--- config.mk ---
export PLATFORM = ihp-sg13g2
export DESIGN_NAME = regfile_bypass_sb
export DESIGN_NICKNAME = d
export VERILOG_FILES = /design/src/rtl/regfile_bypass_sb.sv
export SDC_FILE = /design/constraint.sdc
export NUM_CORES = 2
export LEC_CHECK = 0
export ABC_AREA = 1
export BUFFER_PORTS_ARGS = -buffer_cell sg13g2_buf_2
export CAP_MARGIN = 30
export CORE_MARGIN = 17
export CORE_UTILIZATION = 27
export CTS_CLUSTER_SIZE = 5
export DETAILED_ROUTE_END_ITERATION = 8
export PLACE_DENSITY_LB_ADDON = 0.12
export RECOVER_POWER = 100
export SYNTH_ARGS = -nofsm -noshare
export SYNTH_HDL_FRONTEND = slang
export SYNTH_SLANG_ARGS = --single-unit
--- constraint.sdc ---
create_clock -name clk -period 6.9 [get_ports clk]
set_input_delay 0.345 -clock clk [delete_from_list [all_inputs] [get_ports clk]]
set_output_delay 0.345 -clock clk [all_outputs]
set_load 0.005 [all_outputs]
--- src/rtl/regfile_bypass_sb.sv ---
// Parametrised integer register file: one write port, NUM_READ combinational read
// ports with optional write-to-read bypass, and a per-register busy scoreboard.
module regfile_bypass_sb #(
    parameter int          DATA_W   = 32,
    parameter int          DEPTH    = 32,
    parameter int          NUM_READ = 2,
    parameter int          SP_INDEX = 29,
    parameter logic [31:0] SP_INIT  = 32'h00000800,
    parameter bit          BYPASS   = 1'b1,
    localparam int         ADDR_W   = $clog2(DEPTH)
) (
    input  logic                         clk,
    input  logic                         reset,
    input  logic                         we,
    input  logic [ADDR_W-1:0]            waddr,
    input  logic [DATA_W-1:0]            wdata,
    input  logic                         rsv_en,
    input  logic [ADDR_W-1:0]            rsv_addr,
    input  logic [NUM_READ*ADDR_W-1:0]   raddr,
    output logic [NUM_READ*DATA_W-1:0]   rdata,
    output logic [NUM_READ-1:0]          rbusy,
    output logic [ADDR_W:0]              busy_cnt
);

    localparam logic [DATA_W-1:0] SP_INIT_W = DATA_W'(SP_INIT);

    // Register 0 is hardwired to zero, so storage starts at index 1.
    logic [DATA_W-1:0] regs_reg [1:DEPTH-1];
    logic [DEPTH-1:1]  busy_reg;
    logic [DEPTH-1:1]  busy_next;
    logic [ADDR_W:0]   busy_cnt_reg;
    logic [ADDR_W:0]   busy_cnt_next;
    logic [DEPTH-1:0]  busy_full;

    always_ff @(posedge clk or negedge reset) begin
        if (!reset) begin
            for (int r = 1; r < DEPTH; r++) begin
                regs_reg[r] <= (r == SP_INDEX) ? SP_INIT_W : '0;
            end
        end else if (we && (waddr != '0)) begin
            regs_reg[waddr] <= wdata;
        end
    end

    // A new reservation wins over a release of the same register: the new producer owns it.
    genvar gi;
    generate
        for (gi = 1; gi < DEPTH; gi++) begin : g_busy
            always_comb begin
                busy_next[gi] = busy_reg[gi];
                if (rsv_en && (rsv_addr == ADDR_W'(gi))) begin
                    busy_next[gi] = 1'b1;
                end else if (we && (waddr == ADDR_W'(gi))) begin
                    busy_next[gi] = 1'b0;
                end
            end
        end
    endgenerate

    always_comb begin
        busy_cnt_next = '0;
        for (int r = 1; r < DEPTH; r++) begin
            busy_cnt_next = busy_cnt_next + (ADDR_W+1)'(busy_next[r]);
        end
    end

    always_ff @(posedge clk or negedge reset) begin
        if (!reset) begin
            busy_reg     <= '0;
            busy_cnt_reg <= '0;
        end else begin
            busy_reg     <= busy_next;
            busy_cnt_reg <= busy_cnt_next;
        end
    end

    assign busy_full = {busy_reg, 1'b0};
    assign busy_cnt  = busy_cnt_reg;

    generate
        for (gi = 0; gi < NUM_READ; gi++) begin : g_read
            logic [ADDR_W-1:0] ra;
            logic              wr_hit;
            assign ra     = raddr[gi*ADDR_W +: ADDR_W];
            assign wr_hit = BYPASS && we && (waddr == ra);

            assign rdata[gi*DATA_W +: DATA_W] = (ra == '0) ? '0 :
                                                wr_hit     ? wdata :
                                                             regs_reg[ra];
            // A bypassed value is final, so the matching reader need not stall.
            assign rbusy[gi] = busy_full[ra] && !wr_hit;
        end
    endgenerate

endmodule
--- ihp-sg13g2_excerpts/config.mk ---
# Excerpt of ihp-sg13g2/config.mk
# A value set with ?= is a default, which the design's own settings replace.
export DONT_USE_CELLS += \
sg13g2_lgcp_1 \
sg13g2_sighold \
sg13g2_slgcp_1 \
sg13g2_dfrbp_2
export IO_PLACER_V ?= Metal2
export IO_PLACER_H ?= Metal3
export MIN_ROUTING_LAYER    ?= Metal2
export MAX_ROUTING_LAYER    ?= Metal5
--- ihp-sg13g2_excerpts/tech.lef ---
# Excerpt of ihp-sg13g2/lef/sg13g2_tech.lef
LAYER Metal2
  TYPE ROUTING ;
  DIRECTION VERTICAL ;
  PITCH 0.48 ;
  WIDTH 0.20 ;
END Metal2
LAYER Metal3
  TYPE ROUTING ;
  DIRECTION HORIZONTAL ;
  PITCH 0.42 ;
  WIDTH 0.20 ;
END Metal3
LAYER Metal4
  TYPE ROUTING ;
  DIRECTION VERTICAL ;
  PITCH 0.48 ;
  WIDTH 0.20 ;
END Metal4
LAYER Metal5
  TYPE ROUTING ;
  DIRECTION HORIZONTAL ;
  PITCH 0.42 ;
  WIDTH 0.20 ;
END Metal5
# Excerpt of ihp-sg13g2/lef/sg13g2_stdcell.lef
SITE CoreSite
  CLASS CORE ;
  SIZE 0.48 BY 3.78 ;
END CoreSite
--- ihp-sg13g2_excerpts/setRC.tcl ---
# Excerpt of ihp-sg13g2/setRC.tcl
# Resistance in kohm and capacitance in pF, per um of wire. Final timing uses extracted values instead.
set_layer_rc -layer Metal2 -resistance 2.53519E-03 -capacitance 1.69121E-04
set_layer_rc -layer Metal3 -resistance 1.54329E-03 -capacitance 1.82832E-04
set_layer_rc -layer Metal4 -resistance 6.31424E-04 -capacitance 1.66454E-04
set_layer_rc -layer Metal5 -resistance 6.84051E-04 -capacitance 8.57431E-05
set_wire_rc -signal -resistance 2.07259E-03 -capacitance 1.73072E-04
set_wire_rc -clock -resistance 2.48603E-03 -capacitance 1.44812E-04
--- ihp-sg13g2_excerpts/cells.lib ---
/* Excerpt of the cell library that the flow read, with its values unchanged. It holds, for a
   selection of cell families, the type with the most total area after synthesis. Some cells of the
   worst setup path after synthesis are included. Some of that path's arcs have their delay table,
   in full. Everything else is left out. */
/* ihp-sg13g2/lib/sg13g2_stdcell_typ_1p20V_25C.lib */
library (sg13g2_stdcell_typ_1p20V_25C) {
  delay_model : table_lookup;
  capacitive_load_unit (1,pf);
  leakage_power_unit : "1pW";
  time_unit : "1ns";
  voltage_unit : "1V";
  nom_temperature : 25;
  nom_voltage : 1.2;
  operating_conditions (sg13g2_stdcell_typ_1p20V_25C) {
    process : 1;
    temperature : 25;
    voltage : 1.2;
  }
  lu_table_template (TIMING_DELAY_7x7ds1) {
    variable_1 : input_net_transition;
    variable_2 : total_output_net_capacitance;
  }
  cell (sg13g2_dfrbpq_1) {
    area : 48.9888;
    cell_leakage_power : 510.516;
    pin (Q) {
      direction : "output";
      function : "IQ";
      max_capacitance : 0.3;
    }
    pin (CLK) {
      direction : "input";
      capacitance : 0.00276968;
    }
    pin (D) {
      direction : "input";
      capacitance : 0.00141962;
    }
    pin (RESET_B) {
      direction : "input";
      capacitance : 0.00508666;
    }
    ff (IQ,IQN) {
      clear : "RESET_B'";
      clocked_on : "CLK";
      next_state : "D";
    }
  }
  cell (sg13g2_nand2_1) {
    area : 7.2576;
    cell_leakage_power : 81.2456;
    pin (Y) {
      direction : "output";
      function : "!(A*B)";
      max_capacitance : 0.3;
    }
    pin (A) {
      direction : "input";
      capacitance : 0.00288593;
    }
    pin (B) {
      direction : "input";
      capacitance : 0.00297812;
    }
  }
  cell (sg13g2_nand2_2) {
    area : 10.8864;
    pin (Y) {
      direction : "output";
      function : "!(A*B)";
      max_capacitance : 0.6;
      timing () {
        related_pin : "A";
        timing_sense : negative_unate;
        timing_type : combinational;
        cell_rise (TIMING_DELAY_7x7ds1) {
          index_1 ("0.0186, 0.0966, 0.174, 0.3294, 0.6408, 1.263, 2.5074");
          index_2 ("0.001, 0.0468, 0.078, 0.1296, 0.216, 0.36, 0.6");
          values ( \
            "0.0204448, 0.0866931, 0.130066, 0.201709, 0.321519, 0.521535, 0.854174", \
            "0.0389719, 0.129352, 0.17423, 0.246253, 0.366263, 0.566894, 0.898911", \
            "0.0479238, 0.162963, 0.213153, 0.287989, 0.408361, 0.608127, 0.94122", \
            "0.0586559, 0.215349, 0.278572, 0.365618, 0.493871, 0.696396, 1.0294", \
            "0.0700427, 0.290943, 0.376267, 0.490198, 0.644725, 0.866484, 1.20814", \
            "0.0791267, 0.387389, 0.510154, 0.665455, 0.870482, 1.14542, 1.53377", \
            "0.0791996, 0.503868, 0.678895, 0.90381, 1.19155, 1.56492, 2.05927" \
          );
        }
      }
    }
    pin (A) {
      direction : "input";
      capacitance : 0.00559162;
    }
    pin (B) {
      direction : "input";
      capacitance : 0.00571313;
    }
  }
  cell (sg13g2_o21ai_1) {
    area : 9.072;
    cell_leakage_power : 126.64;
    pin (Y) {
      direction : "output";
      function : "!((A1+A2)*B1)";
      max_capacitance : 0.3;
      timing () {
        related_pin : "A1";
        timing_sense : negative_unate;
        timing_type : combinational;
        cell_rise (TIMING_DELAY_7x7ds1) {
          index_1 ("0.0186, 0.0966, 0.174, 0.3294, 0.6408, 1.263, 2.5074");
          index_2 ("0.001, 0.0234, 0.039, 0.0648, 0.108, 0.18, 0.3");
          values ( \
            "0.0668415, 0.223627, 0.330984, 0.508018, 0.804765, 1.29807, 2.12143", \
            "0.0953483, 0.256032, 0.363672, 0.540956, 0.837477, 1.33134, 2.15476", \
            "0.113884, 0.283765, 0.391799, 0.569293, 0.86581, 1.36012, 2.18272", \
            "0.14018, 0.334521, 0.447091, 0.626565, 0.923634, 1.41808, 2.24234", \
            "0.177062, 0.419033, 0.545726, 0.737104, 1.04045, 1.5361, 2.35958", \
            "0.230108, 0.545586, 0.69841, 0.92049, 1.25197, 1.76604, 2.59242", \
            "0.311662, 0.729801, 0.929623, 1.20332, 1.59581, 2.17108, 3.04503" \
          );
        }
      }
    }
    pin (A1) {
      direction : "input";
      capacitance : 0.00337155;
    }
    pin (A2) {
      direction : "input";
      capacitance : 0.0033406;
    }
    pin (B1) {
      direction : "input";
      capacitance : 0.00320963;
    }
  }
}
**Yosys cells after proc, flatten, opt, wreduce, memory -nomap -nowiden**

Cells that the tools add are included.

- Bits in read-only memories: 0
- Latch bits: 0
- Register bits: 1029
- Bits of input ports: 56
- Memory bits (writable): 0
- Output and inout port bits: 72
- Logic and storage cells: 288
- Memories kept: 0

- Shift-type cells: 0
- Add/subtract/negate cells: 30
- Muxes and demuxes: 79
- Eq/ne operators: 64
- Multiply operators: 0
- Reductions and logical operators: 73
- Bitwise gates (word level): 3
- $lt $le $gt $ge: 6
- Div/mod/pow operators: 0

Operator list:

| operator | number |
|---|---|
| bitwise mux 992 bit | 1 |
| binary-select mux 32 bit (select 5 bit) | 2 |
| 2-to-1 mux 32 bit | 9 |
| demux 32 bit (select 5 bit) | 1 |
| == test 5 bit (second input constant) | 32 |
| adder 6 x 1 -> 6 bit | 25 |
| == test 5 x 4 -> 1 bit (second input constant) | 16 |
| logical AND 1 bit | 68 |
| 2-to-1 mux 1 bit | 64 |
| == test 5 x 3 -> 1 bit (second input constant) | 8 |
| == test 5 x 2 -> 1 bit (second input constant) | 4 |
| greater-or-equal comparator 6 bit (second input constant) | 3 |
| inverter 5 -> 6 bit | 3 |
| < comparator 5 x 6 -> 1 bit (second input constant) | 2 |
| binary-select mux 1 bit (select 5 bit) | 2 |
| == test 5 x 1 -> 1 bit (second input constant) | 2 |
| == test 5 bit | 2 |
| zero test 5 bit | 2 |
| adder 5 x 1 -> 6 bit | 1 |
| < comparator 6 x 1 -> 1 bit (second input constant) | 1 |
| adder 4 x 1 -> 5 bit | 1 |
| nonzero test 5 bit | 1 |
| adder 3 x 1 -> 4 bit | 1 |
| adder 2 x 1 -> 3 bit | 1 |
| 2 further kinds | 3 |

**Logic depth before layout (Yosys ltp)**

- Word-level depth: 34
- Depth in mapped cells: 33
- Depth with buffers taken out: 33

**Least setup slack after synthesis**

OpenSTA, ideal clock, no wires.

- Kind: input to register
- From: input port waddr[4]
- To: register busy_cnt_reg[4], in the netlist busy_cnt[4]
- Path buffers: 4
- Library setup time: 0.117 ns
- Required time: 6.783 ns
- Slack: 4.183 ns
- Data arrival time: 2.600 ns
- Cell stages on the path: 30
- Cell sequence: buf_8 > nor2_2 > buf_8 > buf_16 > nand3_1 > buf_4 > nand2_2 > nand2_2 > nand2_2 > nand3_1 > nand3_1 > inv_2 > a21oi_2 > xnor2_1 > xnor2_1 > xnor2_1 > xnor2_1 > nand2_1 > nand2_2 > xor2_1 > nand2_2 > nand3_1 > nand2_1 > nand2_1 > nand2_2 > o21ai_1 > nand2_2 > nand2_2 > nand2_2 > nand2_2

- Cells in the longest elaborated chain, start to end: 34
- Elaborated cells between the ends (all ways): 154
- Classes of those cells: add/sub: 30; eq/ne: 31; mux: 62; reduce/logical: 31

RTL lines:

| what | RTL line | RTL |
|---|---|---|
| start, declared | 15 | `input logic [ADDR_W-1:0] waddr,` |
| == test 5 x 1 -> 1 bit | 53 | `end else if (we && (waddr == ADDR_W'(gi))) begin` |
| logical AND 1 bit | 53 |  |
| 2-to-1 mux 1 bit | 53 |  |
| 2-to-1 mux 1 bit | 51 | `if (rsv_en && (rsv_addr == ADDR_W'(gi))) begin` |
| via busy_next (one bit) | 30 | `logic [DEPTH-1:1] busy_next;` |
| adder 1 x 1 -> 2 bit | 63 | `busy_cnt_next = busy_cnt_next + (ADDR_W+1)'(busy_next[r]);` |
| adder 2 x 1 -> 3 bit | 63 |  |
| adder 3 x 1 -> 4 bit | 63 |  |
| adder 4 x 1 -> 5 bit | 63 |  |
| adder 5 x 1 -> 6 bit | 63 |  |
| adder 6 x 1 -> 6 bit (25 in a row) | 63 |  |
| via busy_cnt_next[4] | 32 | `logic [ADDR_W:0] busy_cnt_next;` |
| end signal, assigned | 73 | `busy_cnt_reg <= busy_cnt_next;` |
| end, declared | 31 | `logic [ADDR_W:0] busy_cnt_reg;` |

The timed path passes the listed nets, and every way through them passes these cells.
A chain may end at the register's enable or synchronous reset.

**Final worst setup path**

- From: input port raddr[0]
- To: output port rdata[10]

- Cells in the longest elaborated chain, start to end: 6
- Elaborated cells between the ends (all ways): 9
- Classes of those cells: eq/ne: 1; mux: 5; bitwise: 1; reduce/logical: 2

RTL lines:

| what | RTL line | RTL |
|---|---|---|
| start, declared | 19 | `input logic [NUM_READ*ADDR_W-1:0] raddr,` |
| inverter 5 -> 6 bit (not written as such) | 89 | `regs_reg[ra];` |
| binary-select mux 32 bit (select 5 bit) | 89 |  |
| 2-to-1 mux 32 bit (not written as such) (2 in a row) | 89 |  |
| 2-to-1 mux 32 bit | 88 | `wr_hit ? wdata :` |
| 2-to-1 mux 32 bit (*) | 87 | `assign rdata[gi*DATA_W +: DATA_W] = (ra == '0) ? '0 :` |
| end, declared | 20 | `output logic [NUM_READ*DATA_W-1:0] rdata,` |

Every way passes the cells marked *; elsewhere a longest branch is shown, timed or not. The select of a mux whose other input is x is not followed.

**The excerpt's cells in the synthesized netlist**

Instances and area:

| library cell | number | area of all instances (µm²) |
|---|---|---|
| dfrbpq_1 | 1028 | 50360.5 |
| o21ai_1 | 1792 | 16257.0 |
| nand2_1 | 1431 | 10385.6 |
| nand2_2 | 35 | 381.0 |
| types not in the excerpt (32) | 3366 | 28970.9 |
| all cells | 7652 | 106355.1 |

**Slew, load and delay along the worst setup path after synthesis**

OpenSTA, ideal clock, no wires.

- Kind: input to register
- Input arrival: 0.3450 ns

Arc by arc:

| library cell | arc | transitions | input transition (ns) | output load (pF) | cell delay (ns) | arrival at the output (ns) |
|---|---|---|---|---|---|---|
| buf_8 | A to X | fall to fall | 0.0000 | 0.0226 | 0.0618 | 0.4068 |
| nor2_2 | A to Y | fall to rise | 0.0234 | 0.0087 | 0.0640 | 0.4708 |
| buf_8 | A to X | rise to rise | 0.0537 | 0.0290 | 0.0839 | 0.5547 |
| buf_16 | A to X | rise to rise | 0.0294 | 0.0336 | 0.0677 | 0.6224 |
| nand3_1 | A to Y | rise to fall | 0.0228 | 0.0036 | 0.0609 | 0.6832 |
| buf_4 | A to X | fall to fall | 0.0582 | 0.0136 | 0.0902 | 0.7734 |
| nand2_2 | A to Y | fall to rise | 0.0269 | 0.0057 | 0.0294 | 0.8029 |
| nand2_2 | A to Y | rise to fall | 0.0289 | 0.0098 | 0.0503 | 0.8532 |
| nand2_2 | B to Y | fall to rise | 0.0429 | 0.0093 | 0.0451 | 0.8983 |
| nand3_1 | B to Y | rise to fall | 0.0366 | 0.0086 | 0.1062 | 1.0046 |
| nand3_1 | B to Y | fall to rise | 0.0978 | 0.0120 | 0.0964 | 1.1010 |
| inv_2 | A to Y | rise to fall | 0.0776 | 0.0055 | 0.0376 | 1.1386 |
| [6 not listed] | - | - | - | - | - | - |
| nand2_2 | B to Y | fall to rise | 0.0628 | 0.0133 | 0.0589 | 1.8526 |
| xor2_1 | B to X | rise to rise | 0.0480 | 0.0086 | 0.1306 | 1.9832 |
| nand2_2 | A to Y | rise to fall | 0.1082 | 0.0053 | 0.0622 | 2.0454 |
| nand3_1 | A to Y | fall to rise | 0.0445 | 0.0086 | 0.0571 | 2.1026 |
| nand2_1 | A to Y | rise to fall | 0.0591 | 0.0028 | 0.0505 | 2.1531 |
| nand2_1 | A to Y | fall to rise | 0.0366 | 0.0060 | 0.0428 | 2.1959 |
| nand2_2 | B to Y | rise to fall | 0.0440 | 0.0090 | 0.0594 | 2.2553 |
| o21ai_1 | A1 to Y | fall to rise | 0.0472 | 0.0109 | 0.1472 | 2.4025 |
| nand2_2 | A to Y | rise to fall | 0.1450 | 0.0083 | 0.0779 | 2.4804 |
| nand2_2 | A to Y | fall to rise | 0.0581 | 0.0114 | 0.0476 | 2.5280 |
| nand2_2 | A to Y | rise to fall | 0.0455 | 0.0055 | 0.0456 | 2.5735 |
| nand2_2 | A to Y | fall to rise | 0.0418 | 0.0014 | 0.0266 | 2.6001 |

- Data arrival time: 2.6001 ns
- Required time: 6.7827 ns
- Slack: 4.1826 ns

==> reports/results.tsv <==
metric	value	unit
tightest_slew	1.52	ns
die_h	662	um
synth_most_common_cell	o21ai_1	
worst_r2r_path_depth	22	
fin_crit_sh	61.5	%
r2r-start	busy_reg[26]	
hpwl	311000	um
violations	fanout limit	
synthDominantCellAreaShare	47.4	%
postRouteAntennaNets	0	
cts-root-buf	buf_16	
h-tree-depth	5	
crit_path_max_incr_delay	0.61	ns
whs_endpoint	regs_reg[295]	
grt_pass1_wl	551000	um
crit_arrival	3.90	ns
drc	0	
clk_pin_slew	0.02	ns
pre_cts_slack	2.75	ns
grt_pass1_vias	59734	
status	finished, violations left	
filler_cell_count	26407	
synthCells	7652	
irDropWorstVdd	5.22	mV
post_cts.repair.setup_buffers	0	
reg2reg_to	busy_cnt[3]	
via_count	61067	
finalSetupTns	0	ns
final_hold_viol_count	0	
cts.sinks	1028	
synth_cell_types	36	
synth_top_flop_cell	dfrbpq_1	
rrSetupSlack	4.23	ns
ys_warn_count	1	
ys_seq_elements	1028	
cts_resized	0	
slew_headroom	39.3	%
drive_above_1_share	4.42	%
setup_violations	0	
routedWlPerCell	47.5	um
period_needed	4.25	ns
grt_usage	11.5	%
worstHoldPathType	primary input to flip-flop	
overflow	0	
insertion_delay	0.46	ns
die_w	662	um
viasPerCell	7.19	
grt_max_degree	17	
synth_comb_area_leader	compound AO/OA/AOI/OAI gates	
gp_congestion	0.494	
first_pass_iters	6	
synth.top_cells.by_area	dfrbpq_1 (47%), o21ai_1 (15%), nand2_1 (9.8%)	
synth_xor_xnor_area_share	0.396	%
synth_area_leader_cell	dfrbpq_1	
portBuffers	126	
yosysSeqAreaShare	47.4	%
setup.worst_path.start_class	primary input	
synthSimpleGateAreaFrac	17.0	%
hold_depth	3	
place_inst	8197	
instances_no_fill	8488	
cp-end-kind	primary output	
final.setup.worst_slack	2.65	ns
critPathKind	primary input to primary output	
io_pins	128	
p_leak	17300	nW
wl	403000	um
synthTopCellsByCount	o21ai_1 (1792), nand2_1 (1431), dfrbpq_1 (1028)	
die_area	0.438	sq mm
cp_max_fo	8	
syn_nets	7708	
fanout_violations	1	
min_from	wdata[7]	
critPathRequiredTime	6.55	ns
cts_tree	built	
crit_chain	buf_1 > buf_1 > inv_1 > nor2_1 > nor4_1 > nand2_1 > inv_1 > buf_1 > a21oi_1 > a221oi_1 > buf_1	
drv_slew	0	
synth_compound_area_share	26.5	%
synth_area	0.106	sq mm
antenna_found_initial	8	
worst_path_max_delay_cell	nand2_1	
final_nets	8529	
fp.coreArea	0.391	sq mm
p_per_area	173	mW/mm^2
fmax	236	MHz
cpMostUsedCell	buf_1	
num_rows	165	
clock_skew	0.00467	ns
initial_core_util	27.2	%
taps	0	
avgSynthCellArea	13.9	sq um
clk_path_buf_depth	4	
rsz0062_at_grt	false	
muxShareOfSynthArea	0.512	%
largest_reg_flops	992	
drtIter0Drc	4550	
max_cap_violations	0	
numCtsBuffers	255	
synthToLayoutAreaGrowth	15.3	%
-- placed cells by master (no fill, tap or decap), types with 18 or more instances in the layout --
master,instances
dfrbpq_1,1028
nand4_1,55
buf_2,57
o21ai_1,1792
nor4_1,18
a221oi_1,107
a21o_1,68
mux2_1,30
nand2_1,1444
buf_1,1256
xnor2_1,19
nand2_2,22
inv_1,528
buf_16,269
dlygate4sd3_1,19
nor3_1,53
nor2_1,156
a22oi_1,134
nand2b_1,91
a21oi_1,878
nand3_1,361
-- worst max-delay path by stage --
stage              from           to  slack (ns)  depth (start not counted)
6_report       raddr[0]    rdata[10]        2.65                         11
2_1_floorplan  waddr[4]  busy_cnt[4]        4.18                         30
4_1_cts        raddr[0]    rdata[10]        2.74                         11
3_5_place_dp   raddr[0]    rdata[10]        2.75                         11
5_1_grt        waddr[0]  busy_cnt[4]        2.35                         27
3_3_place_gp   raddr[3]    rdata[31]        2.79                         11
-- final cells by class --
| class | instances | area, sq um | area share (%) |
|---|---|---|---|
| Antenna cell | 2 | 10.9 | 0.00888 |
| Clock buffer | 269 | 12200 | 9.95 |
| Clock inverter | 1 | 7.26 | 0.00592 |
| Inverter | 539 | 2950 | 2.41 |
| Multi-Input combinational cell | 5316 | 47200 | 38.5 |
| Sequential cell | 1028 | 50400 | 41.1 |
| Tie cell | 1 | 7.26 | 0.00592 |
| Timing Repair Buffer | 1332 | 9940 | 8.11 |
-- per-stage QoR --
step | area, sq um | util (%) | hold WS [ns] | power (W)
2_1_floorplan | 106000 | - | 0.268 | 0.0120
3_3_place_gp | 110000 | 28.2 | 0.278 | 0.0131
3_5_place_dp | 110000 | 28.2 | 0.281 | 0.0131
4_1_cts | 123000 | 31.4 | 0.00291 | 0.0212
5_1_grt | 123000 | 31.4 | 0.00266 | 0.0219
6_report | 123000 | 31.4 | 0.166 | 0.0212
-- kinds of logic after synthesis --
family,count (synthesis)
compound gates,2984
other cells,1
xor+xnor,29
buf+inv,1307
mux,30
simple gates,2273
flops,1028
-- layer usage --
metal / vias up / global-route usage (%) / wire length (um)
Metal5: - / 0.110 / 1310
Metal1: 28600 / - / -
Metal2: 30300 / 25.3 / 186000
Metal3: 2100 / 20.6 / 198000
Metal4: 67 / 0.437 / 17600
-- power breakdown --
group | internal [W] | total, W | switching [W]
clock network | 0.00565 | 0.00813 | 0.00246
registers | 0.00958 | 0.0101 | 0.000555
logic | 0.00104 | 0.00292 | 0.00189
-- critical path: cells and delay by family --
kind,cells,cell delay (ns)
simple gates,3,1.18
buf+inv,6,1.83
compound gates,2,0.53
-- timing repair --
item / CTS / global route
endpoints found under the setup margin: 0 / 0
hold endpoints to repair: 22 / 0
hold buffers: 19 / 0
Note: power is estimated with default switching activity, not from simulation.
